### config.mk
export PLATFORM = ihp-sg13g2
export DESIGN_NAME = uart_rx
export DESIGN_NICKNAME = d
export VERILOG_FILES = /design/src/rtl/uart_pkg.sv /design/src/rtl/sync_2ff.sv /design/src/rtl/uart_rx.sv
export SDC_FILE = /design/constraint.sdc
export NUM_CORES = 1
export LEC_CHECK = 0
export BUFFER_PORTS_ARGS = -buffer_cell sg13g2_buf_2
export CAP_MARGIN = 15
export CELL_PAD_IN_SITES_DETAIL_PLACEMENT = 1
export CELL_PAD_IN_SITES_GLOBAL_PLACEMENT = 2
export CORE_MARGIN = 18
export CORE_UTILIZATION = 33
export CTS_CLUSTER_SIZE = 8
export DETAILED_ROUTE_END_ITERATION = 10
export PLACE_DENSITY = 0.85
export SLEW_MARGIN = 20
export SYNTH_ARGS = -nofsm -noshare
export SYNTH_HDL_FRONTEND = slang
export SYNTH_SLANG_ARGS = --single-unit
export TNS_END_PERCENT = 10
### constraint.sdc
create_clock -name clk -period 1.05 [get_ports clk]
set_clock_uncertainty 0.05 [all_clocks]
set_input_delay 0.1575 -clock clk [delete_from_list [all_inputs] [get_ports clk]]
set_output_delay 0.1575 -clock clk [all_outputs]
set_load 0.01 [all_outputs]
### src/rtl/uart_pkg.sv
// Shared types and constants for the UART receiver.
package uart_pkg;

    typedef enum logic [1:0] {
        IDLE,
        START,
        DATA,
        STOP
    } rx_state_t;

    localparam int OVERSAMPLE      = 16;
    localparam int MID_TICK        = 7;
    localparam int DBIT_DEFAULT    = 8;
    localparam int SB_TICK_DEFAULT = 16;

endpackage

### src/rtl/sync_2ff.sv
// Two-flop synchronizer for a single asynchronous input bit.
module sync_2ff #(
    parameter logic RESET_VAL = 1'b1
) (
    input  logic clk,
    input  logic reset,
    input  logic d,
    output logic q
);

    logic meta;

    // NOTE: non-blocking assignments so both flops sample on the same edge and form a true 2-stage pipe.
    always_ff @(posedge clk) begin
        if (reset) begin
            meta <= RESET_VAL;
            q    <= RESET_VAL;
        end else begin
            meta <= d;
            q    <= meta;
        end
    end

endmodule

### src/rtl/uart_rx.sv
// 16x-oversampling UART receiver; framing-error output enabled by UART_RX_FRAMING_ERR_EN.
module uart_rx
    import uart_pkg::*;
#(
    parameter int DBIT    = DBIT_DEFAULT,
    parameter int SB_TICK = SB_TICK_DEFAULT
) (
    input  logic            clk,
    input  logic            reset,
    input  logic            rx,
    input  logic            s_tick,
    output logic [DBIT-1:0] dout,
    output logic            rx_done_tick
`ifdef UART_RX_FRAMING_ERR_EN
    ,
    output logic            framing_err
`endif
);

    // Tick counter must reach both the data-bit length and a long stop bit.
    localparam int S_W = ($clog2(SB_TICK) > $clog2(OVERSAMPLE)) ? $clog2(SB_TICK) : $clog2(OVERSAMPLE);
    localparam int N_W = (DBIT > 1) ? $clog2(DBIT) : 1;

    localparam logic [S_W-1:0] S_MID  = S_W'(MID_TICK);
    localparam logic [S_W-1:0] S_BIT  = S_W'(OVERSAMPLE - 1);
    localparam logic [S_W-1:0] S_STOP = S_W'(SB_TICK - 1);
    localparam logic [N_W-1:0] N_LAST = N_W'(DBIT - 1);

    rx_state_t       state_q, state_d;
    logic [S_W-1:0]  s_q, s_d;
    logic [N_W-1:0]  n_q, n_d;
    logic [DBIT-1:0] b_q, b_d;
    logic            rx_s;

    sync_2ff #(.RESET_VAL(1'b1)) u_rx_sync (
        .clk   (clk),
        .reset (reset),
        .d     (rx),
        .q     (rx_s)
    );

    always_ff @(posedge clk) begin
        if (reset) begin
            state_q <= IDLE;
            s_q     <= '0;
            n_q     <= '0;
            b_q     <= '0;
        end else begin
            state_q <= state_d;
            s_q     <= s_d;
            n_q     <= n_d;
            b_q     <= b_d;
        end
    end

    always_comb begin
        // NOTE: every output gets a hold-value default first so no path through the case infers a latch.
        state_d = state_q;
        s_d     = s_q;
        n_d     = n_q;
        b_d     = b_q;
        case (state_q)
            IDLE: begin
                if (!rx_s) begin
                    state_d = START;
                    s_d     = '0;
                end
            end
            START: begin
                if (s_tick) begin
                    if (s_q == S_MID) begin
                        if (!rx_s) begin
                            state_d = DATA;
                            s_d     = '0;
                            n_d     = '0;
                        end else begin
                            state_d = IDLE;
                        end
                    end else begin
                        s_d = s_q + S_W'(1);
                    end
                end
            end
            DATA: begin
                if (s_tick) begin
                    if (s_q == S_BIT) begin
                        s_d = '0;
                        b_d = DBIT'({rx_s, b_q} >> 1);
                        if (n_q == N_LAST) begin
                            state_d = STOP;
                        end else begin
                            n_d = n_q + N_W'(1);
                        end
                    end else begin
                        s_d = s_q + S_W'(1);
                    end
                end
            end
            STOP: begin
                if (s_tick) begin
                    if (s_q == S_STOP) begin
                        state_d = IDLE;
                    end else begin
                        s_d = s_q + S_W'(1);
                    end
                end
            end
            default: state_d = IDLE;
        endcase
    end

    always_comb begin
        rx_done_tick = 1'b0;
`ifdef UART_RX_FRAMING_ERR_EN
        framing_err  = 1'b0;
`endif
        if (!reset && state_q == STOP && s_tick && s_q == S_STOP) begin
            rx_done_tick = 1'b1;
`ifdef UART_RX_FRAMING_ERR_EN
            framing_err  = !rx_s;
`endif
        end
    end

    assign dout = b_q;

endmodule

==> results.md, run 1 <==
- Final Hold Vio Count: 0
- Synthesized instance count: 124
- Min-delay worst type: primary input to register
- Clock slew at reported path FFs: around 0.040 ns
- Synthesized area: 1870 um2
- Vias in the first global route: 1123
- Final Cell Area: 2390 um2
- Relative slew slack: a little over 90%
- Total gr overflow: 0
- Htree depth: 2
- Hold Buf Count CTS: 0
- Setup WS post-layout: -0.139 ns
- Dpl cells: 172
- Share of cells above drive strength 1: 21.4%
- First-pass DRT Iterations: 4
- Part of the power in the clock network: 26.1%
- Ranking of synthesized cells by area: dfrbpq_1, nand2_1, a21oi_1
- CP Data Required Time: 0.84 ns
- DRC violation count after routing: 0
- Unique masters post-synth: 25
- PD cells: ~590 nW/um2
- Port bufs: 12
- Largest family of logic cells by synthesized area: simple AND/OR/NAND/NOR gates
- Clock root buffer master: buf_4
- First-pass GRT wire length: 6770 um
- Seq/Total Area, Yosys: 49.9%
- Compound-Gate Fraction of Synth Area: 16.6%
- Setup violators final: 13
- Leakage: 176 nW
- Cell Int Power: 1.20 mW
- Max VDD drop: between 4 and 5 mV
- CTS tree: done
- FF-to-FF setup slack: -0.11 ns
- Final slew viol count: 0
- Final Wtd Congestion: 0.468
- Die footprint: 12400 um2
- Minimum clock period: ~1.2 ns
- Syn_area_per_cell: roughly 15 um2
- CTS sink cnt: 19
- Yosys top cell area share: about half
- Post-synthesis xor/xnor area fraction: 0.777%
- Via Count: 1008
- Buf+Inv Stages, Crit Path: 2
- Most frequent cells in the layout: nand2_1, buf_2, buf_1, tiehi, dfrbpq_1
- RSZ-0062 raised after global routing: yes
- Detailed placer's ending HPWL: 3010 um
- Crit path cell chain: and4_2 -> buf_2 -> nand3_1 -> nor3_2 -> buf_2
- Finished Layout Cells: 182
- FMAX: ~840 MHz
- Vias per cell: ~5.5
- Largest net degree at the start of global routing: 9
- Max-fanout violation count: 0
- Maximum fanout along the worst path: 3
- Cell mode on critical path: buf_2
- Commonest non-fill, non-tap cell in the layout: nand2_1
- Worst-Margin Slew: 0.218 ns
- DRT iter0 DRCs: 86
- Initial Util: 34.7%
- Fin nets: approximately 190
- Clock Latency Late Sink: 0.19 ns
- Drt wl/cell: 21.4 um
- Final WL: 3890 um
- Tot GR Track Use: about 4.9%
- Die Width: approximately 110 um
- Initial antenna violation count: 0
- Startpoint types: register
- IO Pins: 13
- Yosys reg bits: 19
- Post-layout util: 44.5%
- Post-synthesis mux area share: 0%
- Crit end category: primary output
- ANT nets after route: 0
- # diodes: 0
- WL Metal2: about 2200 um
- Crit path arrival time: approximately 1 ns
- Crit path max-delay cell type: and4_2
- Area after DPL: between 2000 and 2500 um2
- Switch Pwr: about 210 uW
- Yosys top cell by area: dfrbpq_1
- Sequential Power Share: 69.9%
- Failing checks: negative setup slack
- CP top delay family: simple AND/OR/NAND/NOR gates
- Logic gate share of total power: 4.0%
- DIE HEIGHT: 111 um
- Synth Warn #: 1
- # rows: 19
- # Max-Cap Violations: 0
- Sw Ratio: between 10 and 15%
- Worst Setup Path Type: register to primary output
- Final Cycle Share: 113%
- Outcome: complete, but fails checks
- Inserted Clock Buffers: 5
- Well tap count: 0
- Simple-gate share of the synthesized area: a little under 30%
- Layout area overhead: 28.1%
- CP peak stage delay: 0.20 ns
- Metal4 wire len: between 40 and 50 um
- Max Buffers Root-to-Sink: 2
- Metal3 routed WL: 1680 um
- Core ar.: ~5400 um2
## routing by layer
metal	track usage [%]	share of wire, %
Metal4	0	1.2
Metal5	0	0
Metal2	11.9	55
Metal3	8.07	43
## layout make-up
class                           count  area, um2
Timing Repair Buffer               38        314
Clock buffer                        7       87.1
Inverter                            4       21.8
Sequential cell                    19        938
Clock inverter                      1       5.44
Tie cell                           19        138
Multi-Input combinational cell     94        887
Fill cell                         402       2990
## worst reg2reg max path: cells and delay by family (launching register included)
kind | cells | stage delay (ns)
and+or+nand+nor | 3 | 0.40
buffers and inverters | 1 | 0.14
DFF | 1 | 0.19
AOI/OAI and AO/OA | 2 | 0.27
## sequential cells by signal (all words and copies together) (netlist names)
register	flops
u_rx_sync.q	1
dout	8
s_q	4
state_q	2
u_rx_sync.meta	1
n_q	3
## cell families (layout without fill, tap and decap cells)
family | count (synthesis) | after routing
compound gates | 31 | 31
xor+xnor | 1 | 1
buf+inv | 10 | 50
flops | 19 | 19
other cells | 1 | 19
simple gates | 62 | 62
## power by group through the flow
| stage | Clock, mW | Combinational [mW] | Sequential [mW] |
|---|---|---|---|
| after floorplan | 0 | 0.0352 | 0.993 |
| after detailed placement | 0 | 0.0532 | 0.993 |
| final | 0.366 | 0.0564 | 0.981 |
| after global routing | 0.412 | 0.0638 | 0.980 |
| after CTS | 0.381 | 0.0538 | 0.981 |
| after global placement | 0 | 0.0522 | 0.993 |
## synth_stat cells (all sizes together)
cell     n
nor2     7
nand3    6
buf      6
inv      4
or2      2
nor2b    4
tiehi    1
a21o     3
a22oi    1
a221oi   3
nor4     1
and4     1
a21oi   14
nand3b   2
nand2   26
o21ai   10
nand4    3
and2     2
dfrbpq  19
nand2b   4
xor2     1
nor3     4
## path summary, 6_finish.rpt
| kind | startpoint | endpoint | depth (start not counted) |
|---|---|---|---|
| max | s_q[0]$_SDFFE_PP0P_ | rx_done_tick | 5 |
| min | reset | state_q[0]$_SDFFE_PP0P_ | 2 |
| max reg2reg | s_q[0]$_SDFFE_PP0P_ | n_q[0]$_SDFFE_PP0P_ | 6 |
| min reg2reg | u_rx_sync.meta$_SDFF_PP1_ | u_rx_sync.q$_SDFF_PP1_ | 1 |
## through the flow
step / hold WS, ns / setup WS (ns) / power (mW) / TNS [ns]
after floorplan: 0.213 / -0.0271 / 1.03 / -0.0707
after global placement: 0.225 / -0.0293 / 1.04 / -0.186
after detailed placement: 0.224 / -0.101 / 1.05 / -0.657
after CTS: 0.0582 / -0.150 / 1.42 / -0.696
after global routing: 0.0627 / -0.232 / 1.46 / -2.46
final: 0.0655 / -0.139 / 1.40 / -0.666
## repair_timing
item	in CTS	in global routing
setup buffers	1	1
pin swaps	13	1
gates resized for setup	3	5
setup endpoints to repair	17	18
No activity file was read; power rests on OpenSTA's default activity.
==> run 2, diff against run 1 <==
--- a/config.mk
+++ b/config.mk
@@ -13,6 +13,7 @@
 export CORE_UTILIZATION = 33
 export CTS_CLUSTER_SIZE = 8
 export DETAILED_ROUTE_END_ITERATION = 10
+export HOLD_SLACK_MARGIN = 0.08
 export PLACE_DENSITY = 0.85
 export SLEW_MARGIN = 20
 export SYNTH_ARGS = -nofsm -noshare
==> results.md, run 2 (synthesis results as in run 1) <==
- Min-delay src: rx
- Final Cycle Share: 113%
- First-pass GRT wire length: 6790 um
- Reg2reg start: s_q[0]$_SDFFE_PP0P_
- Largest net degree at the start of global routing: 9
- Core ar.: approximately 5400 um2
- Via Count: ~1000
- First-pass DRT Iterations: 4
- # diodes: 0
- Minimum clock period: between 1 and 1.5 ns
- Maximum fanout along the worst path: 3
- Inserted Clock Buffers: 5
- Worst-Margin Slew: roughly 0.22 ns
- RSZ-0062 raised after global routing: yes
- Most frequent cells in the layout: nand2_1, buf_2, buf_1, tiehi, dfrbpq_1
- Final WL: between 3000 and 4000 um
- Vias per cell: 5.51
- Crit end category: primary output
- Die footprint: between 10000 and 15000 um2
- Startpoint types: register
- Multi-input logic area: 887 um2
- Area after DPL: approximately 2300 um2
- Max reg flops: 8
- Clock Latency Late Sink: 0.19 ns
- Min-delay worst type: primary input to register
- Worst Setup Path Type: register to primary output
- CTS sink cnt: 19
- Share of cells above drive strength 1: between 20% and 30%
- Final Cell Area: between 2000 and 2500 um2
- Die Width: 111 um
- Clock root buffer master: buf_4
- Initial antenna violation count: 0
- Port bufs: 12
- Final slew viol count: 0
- Worst Reg-to-Reg Cells: 6
- Outcome: complete, but fails checks
- Leakage: 175 nW
- Fin nets: between 150 and 200
- DRT iter0 DRCs: between 50 and 60
- Well tap count: 0
- Htree depth: 2
- CP Data Required Time: between 0.8 and 0.9 ns
- FF-to-FF setup slack: -0.11 ns
- Failing checks: negative setup slack
- Relative slew slack: 91.3%
- CTS tree: done
- Setup violators final: 13
- # rows: 19
- Layout area overhead: 29.0%
- Number of fill cells: 401
- Commonest non-fill, non-tap cell in the layout: nand2_1
- Vias in the first global route: 1129
- Hold endpoint: u_rx_sync.meta$_SDFF_PP1_
- Worst Hold Path Cells: 2
- # Max-Cap Violations: 0
- Crit Reg-Reg Endpoint: n_q[0]$_SDFFE_PP0P_
- Crit path arrival time: approximately 0.98 ns
- Drt wl/cell: around 21 um
- Detailed placer's ending HPWL: approximately 3000 um
- FMAX: 841 MHz
- Register area: ~940 um2
- Max-fanout violation count: 0
- Initial Util: 34.7%
- Total Power: between 1 and 1.5 mW
- DRC violation count after routing: 0
- Total gr overflow: 0
- PD cells: 584 nW/um2
- IO Pins: 13
- Final Hold Vio Count: 0
- Tot GR Track Use: 4.90%
- Final Wtd Congestion: between 0.4 and 0.5
- Max Buffers Root-to-Sink: 2
- Setup WS post-layout: -0.139 ns
- Clock slew at reported path FFs: 0.04 ns
- Setup TNS: -0.666 ns
- ANT nets after route: 0
- DIE HEIGHT: between 100 and 150 um
- Max VDD drop: 4.39 mV
==> run 2: changes by cell type in the layout (fill, tap and decap cells not counted), sizes merged <==
cell and delta:
dlygate4sd3 +1
==> run 2: worst max path at each step <==
stage	from	end	slack, ns	cells after the start
after detailed placement	s_q[0]$_SDFFE_PP0P_	n_q[0]$_SDFFE_PP0P_	-0.10	5
after CTS	s_q[0]$_SDFFE_PP0P_	rx_done_tick	-0.15	5
after global routing	s_q[0]$_SDFFE_PP0P_	rx_done_tick	-0.23	5
after global placement	s_q[0]$_SDFFE_PP0P_	state_q[0]$_SDFFE_PP0P_	-0.03	6
final	s_q[0]$_SDFFE_PP0P_	rx_done_tick	-0.14	5
after floorplan	s_q[0]$_SDFFE_PP0P_	n_q[2]$_SDFFE_PP0P_	-0.03	5
==> run 2: cell type report <==
class	instances	area share, %
clock buffer	7	3.62
clock inverter	1	0.226
inverter	4	0.904
multi-input combinational	94	36.9
sequential	19	39.0
tie	19	5.73
timing repair buffer	39	13.7
==> run 2: power breakdown <==
part	switching, mW	internal (mW)
logic	0.0384	0.0203
clock network	0.167	0.199
registers	0.00269	0.979
total	0.208	1.20
==> run 2: worst max-delay path: stages, from the launching register on <==
cell	delay (ns)
dfrbpq_2	0.19
and4_2	0.20
buf_2	0.10
nand3_1	0.12
nor3_2	0.09
buf_2	0.11
==> run 2: through the flow <==
stage	utilization [%]	cells	hold slack (ns)	worst slack, ns
6_report	44.8	183	0.0888	-0.139
3_5_place_dp	41.9	172	0.224	-0.101
4_1_cts	44.2	182	0.0835	-0.150
2_1_floorplan	-	142	0.213	-0.0271
3_3_place_gp	41.9	172	0.225	-0.0293
5_1_grt	44.8	183	0.0895	-0.232
==> run 2: what timing repair did <==
item	4_1_cts	5_1_grt
gates resized for setup	3	5
pin swaps	13	1
setup buffers	1	1
endpoints found under the setup margin	17	18
gates cloned	0	0
hold buffers	1	0
endpoints found under the hold margin	1	0
==> run 2: per-layer routing <==
| layer | GRT usage (%) | routed length [um] |
|---|---|---|
| Metal5 | 0 | 0 |
| Metal4 | 0 | 48 |
| Metal3 | 8.07 | 1680 |
| Metal2 | 12.0 | 2170 |
==> run 3, diff against run 2 <==
--- a/config.mk
+++ b/config.mk
@@ -14,7 +14,7 @@
 export CTS_CLUSTER_SIZE = 8
 export DETAILED_ROUTE_END_ITERATION = 10
 export HOLD_SLACK_MARGIN = 0.08
-export PLACE_DENSITY = 0.85
+export PLACE_DENSITY = 0.82
 export SLEW_MARGIN = 20
 export SYNTH_ARGS = -nofsm -noshare
 export SYNTH_HDL_FRONTEND = slang
==> results.md, run 3 (synthesis results as in run 1) <==
- Outcome: complete, but fails checks
- Failing checks: negative setup slack
- RSZ-0062 raised after global routing: yes
- Worst-Margin Slew: 0.205 ns
- Max-fanout violation count: 0
- Metal4 usage: 0%
- Metal2 track demand over resource: 12.5%
- Number of fill cells: between 400 and 500
- Port bufs: 12
- Worst Setup Path Type: register to primary output
- # rows: 19
- Layout area overhead: 29.7%
- Final Hold Vio Count: 0
- Final Cycle Share: 114%
- Via Count: approximately 1000
- Most frequent cells in the layout: nand2_1, buf_1, tiehi, buf_2, dfrbpq_1
- Minimum clock period: 1.20 ns
- Final WL: 3950 um
- Relative slew slack: 91.8%
- CP top delay family: simple AND/OR/NAND/NOR gates
- Inserted Clock Buffers: 5
- Largest net degree at the start of global routing: 9
- WHS: 0.116 ns
- CP Data Required Time: 0.84 ns
- Vias per cell: approximately 5.4
- Crit path arrival time: 0.99 ns
- Setup WS post-layout: -0.150 ns
- # diodes: 0
- Drt wl/cell: 21.2 um
- Leakage: 171 nW
- Tot GR Track Use: between 4 and 5%
- Share of cells above drive strength 1: a little under a fifth
- DRT iter0 DRCs: 83
- Maximum fanout along the worst path: 4
- FMAX: 834 MHz
- DIE HEIGHT: 111 um
- Cell mode on critical path: buf_2
- ANT nets after route: 0
- Htree depth: 2
- IO Pins: 13
- First-pass GRT wire length: ~6400 um
- CP peak stage delay: roughly 0.21 ns
- Dpl cells: approximately 180
- Crit end category: primary output
- Clock root buffer master: buf_4
- Buf+Inv Stages, Crit Path: 2
- Die footprint: around 12000 um2
- GRT Max-Usage Layer: Metal2
- Setup violators final: 6
- Metal3 Use GR: 6.98%
- Finished Layout Cells: 186
- First-pass DRT Iterations: 4
- Die Width: 111 um
- Clock Latency Late Sink: 0.19 ns
- Commonest non-fill, non-tap cell in the layout: nand2_1
- PD cells: 583 nW/um2
- Initial Util: between 30% and 40%
- CTS sink cnt: 19
- Final slew viol count: 0
- Crit path cell chain: and4_2 -> buf_2 -> nand3_1 -> nor3_2 -> buf_2
- Post-layout util: 45.0%
- Clock slew at reported path FFs: 0.04 ns
- Total gr overflow: 0
- Initial antenna violation count: 0
- Crit path max-delay cell type: and4_2
- Vias in the first global route: 1063
- Well tap count: 0
- DRC violation count after routing: 0
- Max Buffers Root-to-Sink: 2
- Fin nets: between 150 and 200
- Max reg flops: 8
- CTS tree: done
- Max VDD drop: 4.88 mV
- # Max-Cap Violations: 0
- Min-delay worst type: primary input to register
- Total Power: 1.41 mW
- Detailed placer's ending HPWL: around 3100 um
- Final Wtd Congestion: 0.452
- Setup TNS: -0.690 ns
- Core ar.: 5380 um2
- Startpoint types: register
run 3: worst paths after layout:
check                                     startpoint              endpoint  slack [ns]  cells after the start
worst max-delay path             s_q[0]$_SDFFE_PP0P_          rx_done_tick       -0.15                      5
worst min-delay path                           reset   n_q[0]$_SDFFE_PP0P_        0.12                      2
worst max register to register   s_q[0]$_SDFFE_PP0P_   n_q[0]$_SDFFE_PP0P_       -0.14                      6
worst min register to register  dout[0]$_SDFFE_PP0P_  dout[0]$_SDFFE_PP0P_        0.25                      2
run 3: area by class of cell:
| cell class | instances | area (um2) | share of cell area (%) |
|---|---|---|---|
| Clock buffer | 7 | 87.1 | 3.60 |
| Clock inverter | 1 | 5.44 | 0.225 |
| Inverter | 4 | 21.8 | 0.899 |
| Multi-Input combinational cell | 94 | 876 | 36.2 |
| Sequential cell | 19 | 938 | 38.7 |
| Tie cell | 19 | 138 | 5.69 |
| Timing Repair Buffer | 42 | 356 | 14.7 |
run 3: report_power, final:
part / internal, mW / total [mW] / switching, mW
clock network: 0.199 / 0.370 / 0.171
logic: 0.0209 / 0.0601 / 0.0392
registers: 0.979 / 0.981 / 0.00236
run 3: stage by stage:
step           cell area (um2)  worst slack [ns]
2_1_floorplan             2000           -0.0271
3_3_place_gp              2280           -0.0610
3_5_place_dp              2280            -0.123
4_1_cts                   2400            -0.162
5_1_grt                   2420            -0.231
6_report                  2420            -0.150
run 3: repair_timing:
action                                 4_1_cts  5_1_grt
gates resized for setup                      3        2
setup buffers                                0        2
endpoints found under the hold margin        1        0
setup endpoints to repair                   10       18
pin swaps                                    4        1
hold buffers                                 1        0
run 3: per-layer routing:
metal   share of wire (%)  wire length (um)
Metal5                  0                 0
Metal4                1.8                70
Metal3                 40              1590
Metal2                 58              2280
